`src/rtl/instr_word_encoder.sv`:
```
// Builds RV32I instruction words from decoded fields and streams them into
// instruction memory through a stalling write port, tracking fill level and errors.
module instr_word_encoder #(
  parameter int ADDR_W    = 10,
  parameter int BASE_ADDR = 0
) (
  input  logic              clk,
  input  logic              rst,
  input  logic              start,
  input  logic              in_valid,
  output logic              in_ready,
  input  logic [3:0]        in_class,
  input  logic [4:0]        in_rd,
  input  logic [4:0]        in_rs1,
  input  logic [4:0]        in_rs2,
  input  logic [2:0]        in_funct3,
  input  logic [6:0]        in_funct7,
  input  logic [31:0]       in_imm,
  output logic              mem_we,
  input  logic              mem_ready,
  output logic [ADDR_W-1:0] mem_addr,
  output logic [31:0]       mem_wdata,
  output logic [ADDR_W:0]   words_written,
  output logic              full,
  output logic              err,
  output logic [1:0]        err_code,
  output logic              busy,
  output logic [1:0]        dbg_state
);

  // Handshakes: a request transfers on a rising edge where in_valid & in_ready;
  // a memory write transfers where mem_we & mem_ready, with mem_addr/mem_wdata
  // held stable from the first cycle mem_we is high until that transfer.

  typedef enum logic [1:0] {
    S_IDLE  = 2'd0,
    S_WRITE = 2'd1,
    S_ERR   = 2'd2
  } state_t;

  localparam logic [6:0] OP_R      = 7'b0110011;
  localparam logic [6:0] OP_IMM    = 7'b0010011;
  localparam logic [6:0] OP_LOAD   = 7'b0000011;
  localparam logic [6:0] OP_STORE  = 7'b0100011;
  localparam logic [6:0] OP_BRANCH = 7'b1100011;
  localparam logic [6:0] OP_JAL    = 7'b1101111;
  localparam logic [6:0] OP_JALR   = 7'b1100111;
  localparam logic [6:0] OP_LUI    = 7'b0110111;
  localparam logic [6:0] OP_AUIPC  = 7'b0010111;

  localparam logic [1:0] CODE_NONE  = 2'b00;
  localparam logic [1:0] CODE_CLASS = 2'b01;
  localparam logic [1:0] CODE_RANGE = 2'b10;
  localparam logic [1:0] CODE_ALIGN = 2'b11;

  localparam logic [ADDR_W:0]   FULL_COUNT = {1'b1, {ADDR_W{1'b0}}};
  localparam logic [ADDR_W-1:0] BASE       = ADDR_W'(BASE_ADDR);

  state_t              state_q, state_d;
  logic [ADDR_W-1:0]   addr_q, addr_d;
  logic [31:0]         wdata_q, wdata_d;
  logic [ADDR_W:0]     count_q, count_d;
  logic                err_q, err_d;
  logic [1:0]          code_q, code_d;

  logic [31:0] enc_word;
  logic [1:0]  enc_code;
  logic        illegal, misaligned, range_bad;
  logic        fits12, fits13, fits21, is_shift;
  logic        full_w, accept;

  // Immediate fits when all bits above the field width equal its sign bit.
  assign fits12   = (in_imm[31:11] == {21{in_imm[11]}});
  assign fits13   = (in_imm[31:12] == {20{in_imm[12]}});
  assign fits21   = (in_imm[31:20] == {12{in_imm[20]}});
  assign is_shift = (in_funct3 == 3'b001) || (in_funct3 == 3'b101);

  always_comb begin
    enc_word   = 32'd0;
    illegal    = 1'b0;
    misaligned = 1'b0;
    range_bad  = 1'b0;
    case (in_class)
      4'd0: enc_word = {in_funct7, in_rs2, in_rs1, in_funct3, in_rd, OP_R};
      4'd1: begin
        if (is_shift) begin
          enc_word  = {in_funct7, in_imm[4:0], in_rs1, in_funct3, in_rd, OP_IMM};
          range_bad = |in_imm[31:5];
        end else begin
          enc_word  = {in_imm[11:0], in_rs1, in_funct3, in_rd, OP_IMM};
          range_bad = ~fits12;
        end
      end
      4'd2: begin
        enc_word  = {in_imm[11:0], in_rs1, in_funct3, in_rd, OP_LOAD};
        range_bad = ~fits12;
      end
      4'd3: begin
        enc_word  = {in_imm[11:5], in_rs2, in_rs1, in_funct3, in_imm[4:0], OP_STORE};
        range_bad = ~fits12;
      end
      4'd4: begin
        enc_word   = {in_imm[12], in_imm[10:5], in_rs2, in_rs1, in_funct3,
                      in_imm[4:1], in_imm[11], OP_BRANCH};
        misaligned = in_imm[0];
        range_bad  = ~fits13;
      end
      4'd5: begin
        enc_word   = {in_imm[20], in_imm[10:1], in_imm[11], in_imm[19:12], in_rd, OP_JAL};
        misaligned = in_imm[0];
        range_bad  = ~fits21;
      end
      4'd6: begin
        enc_word  = {in_imm[11:0], in_rs1, 3'b000, in_rd, OP_JALR};
        range_bad = ~fits12;
      end
      4'd7: begin
        enc_word  = {in_imm[31:12], in_rd, OP_LUI};
        range_bad = |in_imm[11:0];
      end
      4'd8: begin
        enc_word  = {in_imm[31:12], in_rd, OP_AUIPC};
        range_bad = |in_imm[11:0];
      end
      default: illegal = 1'b1;
    endcase
    if (illegal)         enc_code = CODE_CLASS;
    else if (misaligned) enc_code = CODE_ALIGN;
    else if (range_bad)  enc_code = CODE_RANGE;
    else                 enc_code = CODE_NONE;
  end

  assign full_w   = (count_q == FULL_COUNT);
  assign in_ready = (state_q == S_IDLE) && !full_w && !start;
  assign accept   = in_valid && in_ready;

  always_comb begin
    state_d = state_q;
    addr_d  = addr_q;
    wdata_d = wdata_q;
    count_d = count_q;
    err_d   = err_q;
    code_d  = code_q;
    case (state_q)
      S_IDLE, S_ERR: begin
        if (start) begin
          state_d = S_IDLE;
          addr_d  = BASE;
          count_d = '0;
          err_d   = 1'b0;
          code_d  = CODE_NONE;
        end else if (accept) begin
          if (enc_code != CODE_NONE) begin
            state_d = S_ERR;
            err_d   = 1'b1;
            code_d  = enc_code;
          end else begin
            state_d = S_WRITE;
            wdata_d = enc_word;
          end
        end
      end
      S_WRITE: begin
        // start is deliberately ignored here so the pending word always lands.
        if (mem_ready) begin
          state_d = S_IDLE;
          addr_d  = addr_q + 1'b1;
          count_d = full_w ? count_q : count_q + 1'b1;
        end
      end
      default: state_d = S_IDLE;
    endcase
  end

  always_ff @(posedge clk) begin
    if (rst) begin
      state_q <= S_IDLE;
      addr_q  <= BASE;
      wdata_q <= 32'd0;
      count_q <= '0;
      err_q   <= 1'b0;
      code_q  <= CODE_NONE;
    end else begin
      state_q <= state_d;
      addr_q  <= addr_d;
      wdata_q <= wdata_d;
      count_q <= count_d;
      err_q   <= err_d;
      code_q  <= code_d;
    end
  end

  assign mem_we        = (state_q == S_WRITE);
  assign mem_addr      = addr_q;
  assign mem_wdata     = wdata_q;
  assign words_written = count_q;
  assign full          = full_w;
  assign err           = err_q;
  assign err_code      = code_q;
  assign busy          = (state_q != S_IDLE);
  assign dbg_state     = state_q;

endmodule

```
`config.mk`:
```
export PLATFORM = asap7
export DESIGN_NAME = instr_word_encoder
export DESIGN_NICKNAME = d
export VERILOG_FILES = /design/src/rtl/instr_word_encoder.sv
export SDC_FILE = /design/constraint.sdc
export NUM_CORES = 1
export LEC_CHECK = 0
export ABC_AREA = 1
export BUFFER_PORTS_ARGS = -buffer_cell BUFx2_ASAP7_75t_R
export CAP_MARGIN = 20
export CORE_MARGIN = 3
export CORE_UTILIZATION = 55
export CORNER = WC
export DETAILED_ROUTE_END_ITERATION = 10
export HOLD_SLACK_MARGIN = 8.0
export PLACE_DENSITY_LB_ADDON = 0.3
export SYNTH_ARGS = -nofsm -noshare
export SYNTH_HDL_FRONTEND = slang
export SYNTH_SLANG_ARGS = --single-unit
```
`constraint.sdc`:
```
# times in ps, capacitances in fF
create_clock -name clk -period 530 [get_ports clk]
set_input_delay 53 -clock clk [delete_from_list [all_inputs] [get_ports clk]]
set_output_delay 53 -clock clk [all_outputs]
set_load 0.5 [all_outputs]
```
==> results.md, run 1 <==
* Worst Setup End Kind: register
* Starting Density at 57.7%
* Slowest cell on the critical path: DFFHQNx1
* Clock slew at reported path FFs at 29 ps
* Critical Path RT at 604 ps
* Worst Setup Slack post-DPL at 16.7 ps
* TritonCTS sink count at 57
* Area grow syn2layout at 18.1%
* Critical path data arrival time at 559 ps
* Top Family by Delay on Critical Path: simple AND/OR/NAND/NOR gates
* Cell row count at 39
* Mapped Area at 66.3 µm²
* Ys flop type: DFFHQNx1
* Register bit total from synthesis at 57
* CP startpoint kind: register
* Antenna-violating nets left at 0
* P per Cell Area at 3190 mW/mm²
* Grt total ovfl at 0
* Postcts setup bufs at 0
* Worst hold start: in_valid
* Kind of critical path: reg -> reg
* Max Clock Freq at 2060 MHz
* Total number of yosys warnings at 1
* Fin. Hold Viols at 0
* Commonest cells in the netlist: INVx1, DFFHQNx1, NAND2x1, NOR2x1, OAI21x1
* Share of layout cells above drive strength 1 at 30.7%
* Vias in the first global route at 5091
* Max Slew Vio Count at 0
* Outcome: finished clean
* Worst skew pair latency at 89 ps
* Critical R2R Capture: words_written[9]$_SDFFE_PP0P_
* Via count at 5388
* Cell taking the most area after synthesis: DFFHQNx1
* Diode count at 0
* Net count after synthesis at 631
* Drt wl/cell at 2.22 µm
* Yosys top cell area share at 25.1%
* Crit path max fanout at 7
* Count of final setup violators at 0
* Die X at 17.0 µm
* Global-route usage over all layers at 7.12%
* Hold EP: dbg_state[1]$_SDFFE_PP0P_
* Post-DP HPWL at 1480 µm
* Fill cells at 635
* H-tree levels at 3
* Gpl congestion at 0.541
* Max-slew headroom at the worst pin at 37.6%
* Async SR Flop Fraction at 0%
* Hold_buf cts at 0
* Die area at 288 µm²
* R2R Setup Slk at 45 ps
* Slew @ Worst Pin at 200 ps
* Slowest Stage Delay on Critical Path at 105 ps
* Min-Delay Path Depth at 3
* Drt first pass iters at 4
* Sequential area share after synthesis at 25.1%
* Initial detailed-routing violation count at 177
* Final Skew at 5.85 ps
* Root buffer cell: BUFx4
* CP cell instances: INVx6 -> AND3x1 -> INVx1 -> AND2x4 -> INVx5 -> NAND2x1 -> INVx1 -> AND3x1 -> OA21x2 -> AND2x2
* Count of cell types in the netlist at 37
* Worst Path Buf+Inv at 4
* R2R cell count at 10
* First-pass GRT wire length at 2620 µm
* Die Ht at 17.0 µm
* Post_cts resized at 0
* Core Box Area at 115 µm²
* Most frequent cell after synthesis: INVx1
* Clock tree buffer depth at 2
* Syn Area/Cell at 0.117 µm²
* Max-cap violations at 0
* Total Nets Final at 757
* Worst min path class: in -> reg
* Vias per inst at 6.96
* I/O pins at 128
* Cts bufs inserted at 9
* Peak supply drop at 0.00192 V
* Reg2reg start: dbg_state[0]$_SDFFE_PP0P_
* Final WS setup at 44.9 ps
* Post-route clock period utilization at 91.5%
* Final WL at 1720 µm
* CTS tree: built
* Top cells by area, synth: DFFHQNx1, NAND3x1, OAI21x1, AOI21x1, NAND2x1
* Leakage at 0.939 µW
* # DRC at 0
* Mapped Cells at 565
* Setup TNS at 0 ps
* RSZ-0062 raised after global routing: no
* Largest net degree at the start of global routing at 34
* Final min period at 485 ps
* Number of buffers added on ports at 127
[power by group]
part	total [µW]	internal [µW]	switching, µW
registers	103	102	0.785
clock network	86.4	50.4	36.0
logic	60.0	21.3	38.0
total	249	174	74.7
[per-stage QoR]
stage / total power (µW) / util (%) / cell area (µm²) / cells / hold slack [ps]
final: 249 / 68.1 / 78.3 / 774 / 17.1
after global routing: 256 / 68.1 / 78.3 / 774 / 13.6
after CTS: 250 / 68.1 / 78.3 / 774 / 13.4
after detailed placement: 167 / 66.5 / 76.4 / 758 / 81.1
after global placement: 166 / 66.5 / 76.4 / 758 / 78.8
after floorplan: 152 / - / 66.3 / 565 / 76.3
[metal layers]
metal | track usage (%) | routed length, µm | vias to the layer above
M4 | 4.80 | 295 | 73
M7 | 0 | 0 | -
M2 | 13.5 | 532 | 2813
M1 | - | - | 2119
M5 | 2.70 | 97 | 0
M6 | 0 | 0 | 0
M3 | 13.8 | 791 | 383
[kinds of logic (layout without fill, tap and decap cells)]
logic type / Yosys count / after routing / synth area share (%)
simple gates: 217 / 217 / 35.1
buf+inv: 131 / 262 / 11.5
flops: 57 / 57 / 25.1
compound gates: 160 / 160 / 28.3
[cell type report]
class | count | area [µm²] | area share [%]
clock buffer | 16 | 1.91 | 2.44
multi-input combinational | 377 | 42.0 | 53.7
inverter | 102 | 4.69 | 6.00
sequential | 57 | 16.6 | 21.2
timing repair buffer | 144 | 10.7 | 13.7
tap | 78 | 2.27 | 2.91
[sequential cells by signal, indices dropped and copies added, names as in the netlist]
name,count
err_code,2
dbg_state,2
mem_wdata,31
mem_addr,10
words_written,11
err,1
[cell usage in the layout (no fill, tap or decap), drive strengths merged]
cell / instances
AO21: 21
AND2: 21
OAI21: 46
DFFHQN: 57
AOI221: 1
AND4: 1
AOI22: 4
NAND3: 45
OAI22: 1
AND3: 28
BUF: 160
OA211: 11
OR3: 4
AO32: 2
AO221: 10
AOI211: 1
NOR2: 54
NAND2: 57
OA21: 7
AOI21: 42
AO22: 14
NOR3: 6
INV: 102
OR2: 1
[tightest hold or removal path, delay by kind of cell]
kind	cells	cell delay, ps
AO/OA/AOI/OAI	2	52
buffers and inverters	1	21
[worst max-delay path by stage]
stage / from / end / slack (ps) / cells after the start
finish: dbg_state[0]$_SDFFE_PP0P_ / words_written[9]$_SDFFE_PP0P_ / 45 / 10
global route: dbg_state[0]$_SDFFE_PP0P_ / words_written[9]$_SDFFE_PP0P_ / 30 / 10
floorplan: dbg_state[0]$_SDFFE_PP0P_ / words_written[9]$_SDFFE_PP0P_ / 44 / 11
CTS: dbg_state[0]$_SDFFE_PP0P_ / words_written[9]$_SDFFE_PP0P_ / 49 / 10
detailed placement: in_class[1] / mem_wdata[4]$_SDFFE_PP0P_ / 17 / 13
global placement: in_class[0] / mem_wdata[19]$_SDFFE_PP0P_ / 21 / 13
Note: power is estimated with default switching activity, not from simulation.
==> run 2, diff against run 1 <==
CAP_MARGIN = not set   (was 20)
CORE_MARGIN = 1.5   (was 3)
PLACE_DENSITY = 0.85   (was not set)
PLACE_DENSITY_LB_ADDON = not set   (was 0.3)
==> run 2 against run 1 <==
Compared with the run above: die area down 32%; clock power up 3.6%; setup slack worse by 12 ps; worst hold slack better by 1.5 ps; non-clock buffer count unchanged; clock-buffer cell count down 1; routed wire length down 12%; design area up 0.19%; global-route usage up 2.3 points; largest cell class unchanged; combinational power about the same; critical endpoint unchanged; highest routed layer unchanged.
==> results.md, run 2 (synthesized netlist as in run 1, its figures left out) <==
* Outcome: finished clean
* Post-route clock period utilization at 93.7% (+2.2 points)
* Area of the multi-input gates at 42.0 µm² (unchanged)
* Post-DP HPWL at 1280 µm (-13%)
* Gpl congestion at 0.560 (+3.6%)
* Crit path max fanout at 7 (unchanged)
* Max-slew headroom at the worst pin at 29.1% (-8.5 points)
* Hold EP: dbg_state[1]$_SDFFE_PP0P_
* Hold slack at 18.5 ps (+1.46 ps)
* Register area at 16.6 µm² (unchanged)
* Share of layout cells above drive strength 1 at 30.6% (-0.10 points)
* Starting Density at 56.0% (-1.7 points)
* Vias per inst at 6.87 (-1.4%)
* Most frequent cells in the layout: BUFx2, INVx1, DFFHQNx1
* Setup TNS at 0 ps (unchanged)
* Cell row count at 40 (+2.6%)
* Die X at 14.0 µm (-18%)
* Worst hold start: in_valid
* R2R cell count at 10 (unchanged)
* Final WL at 1520 µm (-12%)
* Global-route usage over all layers at 9.42% (+2.3 points)
* Min-Delay Path Depth at 3 (unchanged)
* Leakage at 0.942 µW (+0.26%)
* Final min period at 497 ps (+11.5 ps)
* Drt wl/cell at 1.96 µm (-12%)
* Vias in the first global route at 5005 (-1.7%)
* Largest net degree at the start of global routing at 34 (unchanged)
* Worst Setup End Kind: register
* Count of final setup violators at 0 (unchanged)
* Fill cells at 609 (-4.1%)
* Max reg flops at 31 (unchanged)
* R2R Setup Slk at 33 ps (-12 ps)
* Routed length on M3 at 771 µm (-2.5%)
* Die Ht at 14.0 µm (-18%)
* Reg2reg start: dbg_state[0]$_SDFFE_PP0P_
* WL M2 at 521 µm (-2.1%)
* Peak supply drop at 0.00281 V (+46%)
* Via count at 5322 (-1.2%)
* Grt total ovfl at 0 (unchanged)
* Antenna-violating nets left at 0 (unchanged)
* Final Skew at 4.83 ps (-1.03 ps)
* Fin. Hold Viols at 0 (unchanged)
* Placed cells at 760 (+0.26%)
* Post-Layout Cell Count at 775 (+0.13%)
* Worst min path class: in -> reg
* Die area at 195 µm² (-32%)
* Post_cts resized at 0 (unchanged)
* CTS tree: built
* Final WS setup at 33.4 ps (-11.5 ps)
* RSZ-0062 raised after global routing: no
* Root buffer cell: BUFx4
* Routed wl M4 at 169 µm (-43%)
* Clock tree buffer depth at 2 (unchanged)
* P per Cell Area at 3220 mW/mm² (+1.0%)
* Max Slew Vio Count at 0 (unchanged)
* H-tree levels at 3 (unchanged)
* Critical R2R Capture: words_written[9]$_SDFFE_PP0P_
* Hold_buf cts at 0 (unchanged)
* Critical path data arrival time at 566 ps (+8 ps)
* # DRC at 0 (unchanged)
* Cts bufs inserted at 9 (unchanged)
* Worst Setup Slack post-DPL at 10.6 ps (-6.06 ps)
* Worst skew pair latency at 88 ps (about the same)
* Area grow syn2layout at 18.3%
* Critical Path RT at 600 ps (-4 ps)
* Number of buffers added on ports at 127 (unchanged)
* Initial detailed-routing violation count at 76 (-57%)
* Diode count at 0 (unchanged)
* I/O pins at 128 (unchanged)
* Commonest non-fill, non-tap cell in the layout: BUFx2
* Max-cap violations at 0 (unchanged)
* CP startpoint kind: register
* Postcts setup bufs at 0 (unchanged)
* Drt first pass iters at 4 (unchanged)
* TritonCTS sink count at 57 (unchanged)
* Slew @ Worst Pin at 227 ps (+27.3 ps)
* Kind of critical path: reg -> reg
* Total Nets Final at 757 (unchanged)
* Clock slew at reported path FFs at 29 ps (about the same)
* Max Clock Freq at 2010 MHz (-2.3%)
* First-pass GRT wire length at 2400 µm (-8.2%)
* Core Box Area at 118 µm² (+3.1%)
run 2: cell types whose count changed in the layout (fill, tap and decap cells not counted), sizes merged:
cell and delta:
BUF -1
run 2: layout make-up:
| cell class | instances | share of cell area, % |
|---|---|---|
| multi-input combinational | 377 | 53.6 |
| clock buffer | 15 | 2.53 |
| sequential | 57 | 21.2 |
| tap | 80 | 2.98 |
| inverter | 102 | 5.99 |
| timing repair buffer | 144 | 13.7 |
run 2: how the worst max path moves through the flow:
| stage | start | to | slack [ps] | cells past startpoint |
|---|---|---|---|---|
| finish | dbg_state[0]$_SDFFE_PP0P_ | words_written[9]$_SDFFE_PP0P_ | 33 | 10 |
| global route | dbg_state[0]$_SDFFE_PP0P_ | words_written[9]$_SDFFE_PP0P_ | 22 | 10 |
| CTS | dbg_state[0]$_SDFFE_PP0P_ | words_written[9]$_SDFFE_PP0P_ | 35 | 10 |
| detailed placement | in_class[3] | mem_wdata[9]$_SDFFE_PP0P_ | 11 | 13 |
| global placement | in_class[0] | mem_wdata[2]$_SDFFE_PP0P_ | 25 | 13 |
| floorplan | dbg_state[0]$_SDFFE_PP0P_ | words_written[9]$_SDFFE_PP0P_ | 44 | 11 |
run 2: metrics by stage:
step	util, %	instance area [µm²]	power (µW)
6_report	66.2	78.4	252
5_1_grt	66.2	78.4	259
4_1_cts	66.2	78.4	253
3_5_place_dp	64.6	76.4	167
3_3_place_gp	64.6	76.4	166
2_1_floorplan	-	66.3	152
run 2: layer usage:
layer | global-route usage (%) | up-vias | share of wire, %
M2 | 19.7 | 2788 | 34
M7 | 0 | - | 0
M3 | 20.1 | 347 | 51
M1 | - | 2118 | -
M5 | 2.56 | 0 | 3.8
M6 | 0 | 0 | 0
M4 | 3.10 | 69 | 11
run 2: report_power, final:
group | leakage [µW] | internal, µW | switching (µW)
logic | 0.762 | 21.2 | 38.0
clock network | 0.0356 | 54.1 | 35.3
registers | 0.144 | 102 | 0.816
run 2: critical path: stages (launching register included):
cell      delay, ps
DFFHQNx1        106
INVx6            22
AND3x1           53
INVx1            33
AND2x4           47
INVx5            18
NAND2x1          30
INVx1            27
AND3x1           65
OA21x2           47
AND2x2           28
==> run 3, diff against run 2 <==
ABC_AREA = 0   (was 1)
CORE_MARGIN = 1.2   (was 1.5)
CORE_UTILIZATION = 54   (was 55)
==> run 3 against run 2 <==
Compared with the run above: die area decreased by 18%; synthesized cell count is 16% lower; non-clock buffer count is 27 higher; sequential power grew 4%; via count fell by 6.6%; routed wire length decreased by 7.6%; worst hold slack better by 5.1 ps; critical path depth down 2; final cell count is 12% lower.
==> results.md, run 3 <==
* Outcome: finished clean
* Tot Pwr at 247 µW (-2.2%)
* NetSw at 67.3 µW (-9.1%)
* I/O pins at 128 (unchanged)
* Starting Density at 55.6% (-0.37 points)
* Routed wl M4 at 166 µm (-1.8%)
* Reg2reg start: dbg_state[0]$_SDFFE_PP0P_
* Vias per inst at 7.25 (+5.6%)
* Commonest non-fill, non-tap cell in the layout: BUFx2
* Total number of yosys warnings at 1 (unchanged)
* Switching power share of the total at 27.3% (-2.1 points)
* Hold EP: words_written[1]$_SDFFE_PP0P_
* Max reg flops at 31 (unchanged)
* Syn Area/Cell at 0.119 µm² (+1.2%)
* Post-DP HPWL at 1140 µm (-11%)
* Share of layout cells above drive strength 1 at 46.8% (+16 points)
* Global-route usage over all layers at 10.6% (+1.1 points)
* Most frequent cells in the layout: BUFx2, INVx1, DFFHQNx1
* Net count after synthesis at 541 (-14%)
* Final min period at 497 ps (+0.720 ps)
* Vias in the first global route at 4743 (-5.2%)
* Sequential area share after synthesis at 29.5% (+4.4 points)
* Grt total ovfl at 0 (unchanged)
* Cts bufs inserted at 9 (unchanged)
* First-pass GRT wire length at 2240 µm (-6.9%)
* RSZ-0062 raised after global routing: no
* Max-slew headroom at the worst pin at 51.1% (+22 points)
* R2R cell count at 8 (-2)
* R2R Setup Slk at 33 ps (about the same)
* # DRC at 0 (unchanged)
* Die X at 12.6 µm (-9.7%)
* Routed length on M3 at 682 µm (-12%)
* Most frequent cell after synthesis: INVx1
* Mapped Area at 56.4 µm² (-15%)
* Part of the power in combinational logic at 22.0% (-1.8 points)
* Worst Setup Slack post-DPL at -3.53 ps (-14.1 ps)
* Peak supply drop at 0.00160 V (-43%)
* TritonCTS sink count at 57 (unchanged)
* Most common cell on crit path: OR3x1
* Die Ht at 12.6 µm (-9.7%)
* Worst min path class: in -> reg
* Cell row count at 37 (-7.5%)
* Max Clock Freq at 2010 MHz (-0.14%)
* Count of cell types in the netlist at 39 (+5.4%)
* Critical R2R Capture: words_written[8]$_SDFFE_PP0P_
* Via count at 4969 (-6.6%)
* Postcts setup bufs at 0 (unchanged)
* Min-Delay Path Depth at 3 (unchanged)
* Drt first pass iters at 4 (unchanged)
* Initial detailed-routing violation count at 210 (+180%)
* H-tree levels at 3 (unchanged)
* CTS tree: built
* Final WS setup at 32.6 ps (-0.720 ps)
* Hold slack at 23.6 ps (+5.07 ps)
* Slew @ Worst Pin at 157 ps (-70.4 ps)
* Register bit total from synthesis at 57 (unchanged)
* Drt wl/cell at 2.05 µm (+4.5%)
* Sequential share of power at 43.2% (+2.4 points)
* Max-cap violations at 0 (unchanged)
* Slowest cell on the critical path: DFFHQNx1
* Number of buffers added on ports at 127 (unchanged)
* Slowest Stage Delay on Critical Path at 120 ps (+14 ps)
* Root buffer cell: BUFx2
* Clock power share at 34.8% (-0.6 points)
* Pint at 179 µW (+0.71%)
* Post-route clock period utilization at 93.8% (+0.14 points)
* Die area at 159 µm² (-18%)
* Area grow syn2layout at 22.3%
* CP cell instances: NAND2x1 -> OA31x2 -> OR3x1 -> OR3x1 -> BUFx2 -> OR3x1 -> XNOR2x2 -> AND2x2
* Leakage at 0.910 µW (-3.4%)
* Largest net degree at the start of global routing at 33 (-2.9%)
* WL M2 at 472 µm (-9.4%)
* Async SR Flop Fraction at 0% (unchanged)
* Clock tree buffer depth at 2 (unchanged)
* Worst Setup End Kind: register
* Fin. Hold Viols at 0 (unchanged)
* Critical Path RT at 601 ps (about the same)
* Count of final setup violators at 0 (unchanged)
* Clock slew at reported path FFs at 53 ps (+24 ps)
* Total Nets Final at 672 (-11%)
* Crit path max fanout at 6 (-1)
* Gpl congestion at 0.625 (+12%)
* Cell taking the most area after synthesis: DFFHQNx1
* Top cells by area, synth: DFFHQNx1, OA211x2, NAND2x1, INVx1, BUFx2
* Diode count at 0 (unchanged)
* Post-layout utilization of the core at 68.0% (+1.8 points)
* Max Slew Vio Count at 0 (unchanged)
* P per Cell Area at 3580 mW/mm² (+11%)
* Core Box Area at 101 µm² (-14%)
* Final WL at 1400 µm (-7.6%)
* Worst skew pair latency at 95 ps (+7 ps)
* Ys flop type: DFFHQNx1
* Final Skew at 10.8 ps (+5.99 ps)
* Critical path data arrival time at 568 ps (+2 ps)
* Mapped Cells at 475 (-16%)
* CP startpoint kind: register
* Kind of critical path: reg -> reg
* Worst hold start: rst
* Commonest cells in the netlist: INVx1, DFFHQNx1, BUFx2, OA211x2, NAND2x1
* Yosys top cell area share at 29.5% (+4.4 points)
* Antenna-violating nets left at 0 (unchanged)
## run 3: cell count changes after synthesis, sizes merged, moves of 10 or more
cell / delta
OAI21: -34
OA211: +28
AND3: -10
BUF: +22
NAND3: -44
INV: -27
OR3: +18
AOI21: -32
NAND2: -19
OR4: +14
NOR2: -42
## run 3: repair_timing
| action | 4_1_cts | 5_1_grt |
|---|---|---|
| gates resized for setup | 0 | 1 |
| hold buffers | 2 | 1 |
| setup endpoints to repair | 0 | 3 |
| endpoints found under the hold margin | 9 | 1 |
## run 3: layout make-up
class | instances | area (µm²)
fill | 540 | 32.4
multi-input combinational | 292 | 32.2
sequential | 57 | 16.6
timing repair buffer | 171 | 12.8
inverter | 75 | 3.31
tap | 74 | 2.16
clock buffer | 14 | 1.74
clock inverter | 2 | 0.146
## run 3: routing by layer
layer / vias up / part of all wire [%] / GRT usage (%)
M7: - / 0 / 0
M1: 1942 / - / -
M3: 394 / 49 / 21.8
M6: 0 / 0 / 0
M2: 2547 / 34 / 21.4
M4: 86 / 12 / 3.90
M5: 0 / 5.8 / 4.17
## run 3: logic make-up (layout without fill, tap and decap cells)
family,count (synthesis),count (layout),synth area share (%)
compound gates,135,135,29.8
xor+xnor,7,7,1.99
buf+inv,126,262,13.4
flops,57,57,29.5
simple gates,150,150,25.4
## run 3: worst max path at each step
stage / end / slack (ps) / startpoint / cells after the start
2_1_floorplan: mem_wdata[3]$_SDFFE_PP0P_ / 6 / in_class[1] / 9
3_3_place_gp: mem_wdata[6]$_SDFFE_PP0P_ / 2 / in_imm[31] / 9
3_5_place_dp: mem_wdata[29]$_SDFFE_PP0P_ / -4 / in_imm[31] / 9
4_1_cts: mem_wdata[6]$_SDFFE_PP0P_ / 13 / words_written[9]$_SDFFE_PP0P_ / 8
5_1_grt: mem_wdata[6]$_SDFFE_PP0P_ / 11 / words_written[9]$_SDFFE_PP0P_ / 8
6_report: words_written[8]$_SDFFE_PP0P_ / 33 / dbg_state[0]$_SDFFE_PP0P_ / 8
## run 3: worst max-delay path: cells and delay by family (launching register included)
kind,cells,cell delay (ps)
simple gates,5,215
xor+xnor,1,49
flops,1,120
compound gates,1,47
buf+inv,1,41
## run 3: power by group through the flow
stage               clock, µW  combinational, µW  sequential [µW]
CTS                      86.5               54.0              107
global placement            0               52.8              111
floorplan                   0               37.9              111
detailed placement          0               53.5              111
finish                   85.9               54.4              107
global route             90.0               56.7              107
## run 3: through the flow
step / TNS (ps) / instances / cell area [µm²]
floorplan: 0 / 475 / 56.4
global placement: 0 / 666 / 66.9
detailed placement: -12.5 / 666 / 66.9
CTS: 0 / 684 / 68.9
global route: 0 / 685 / 69.0
finish: 0 / 685 / 69.0
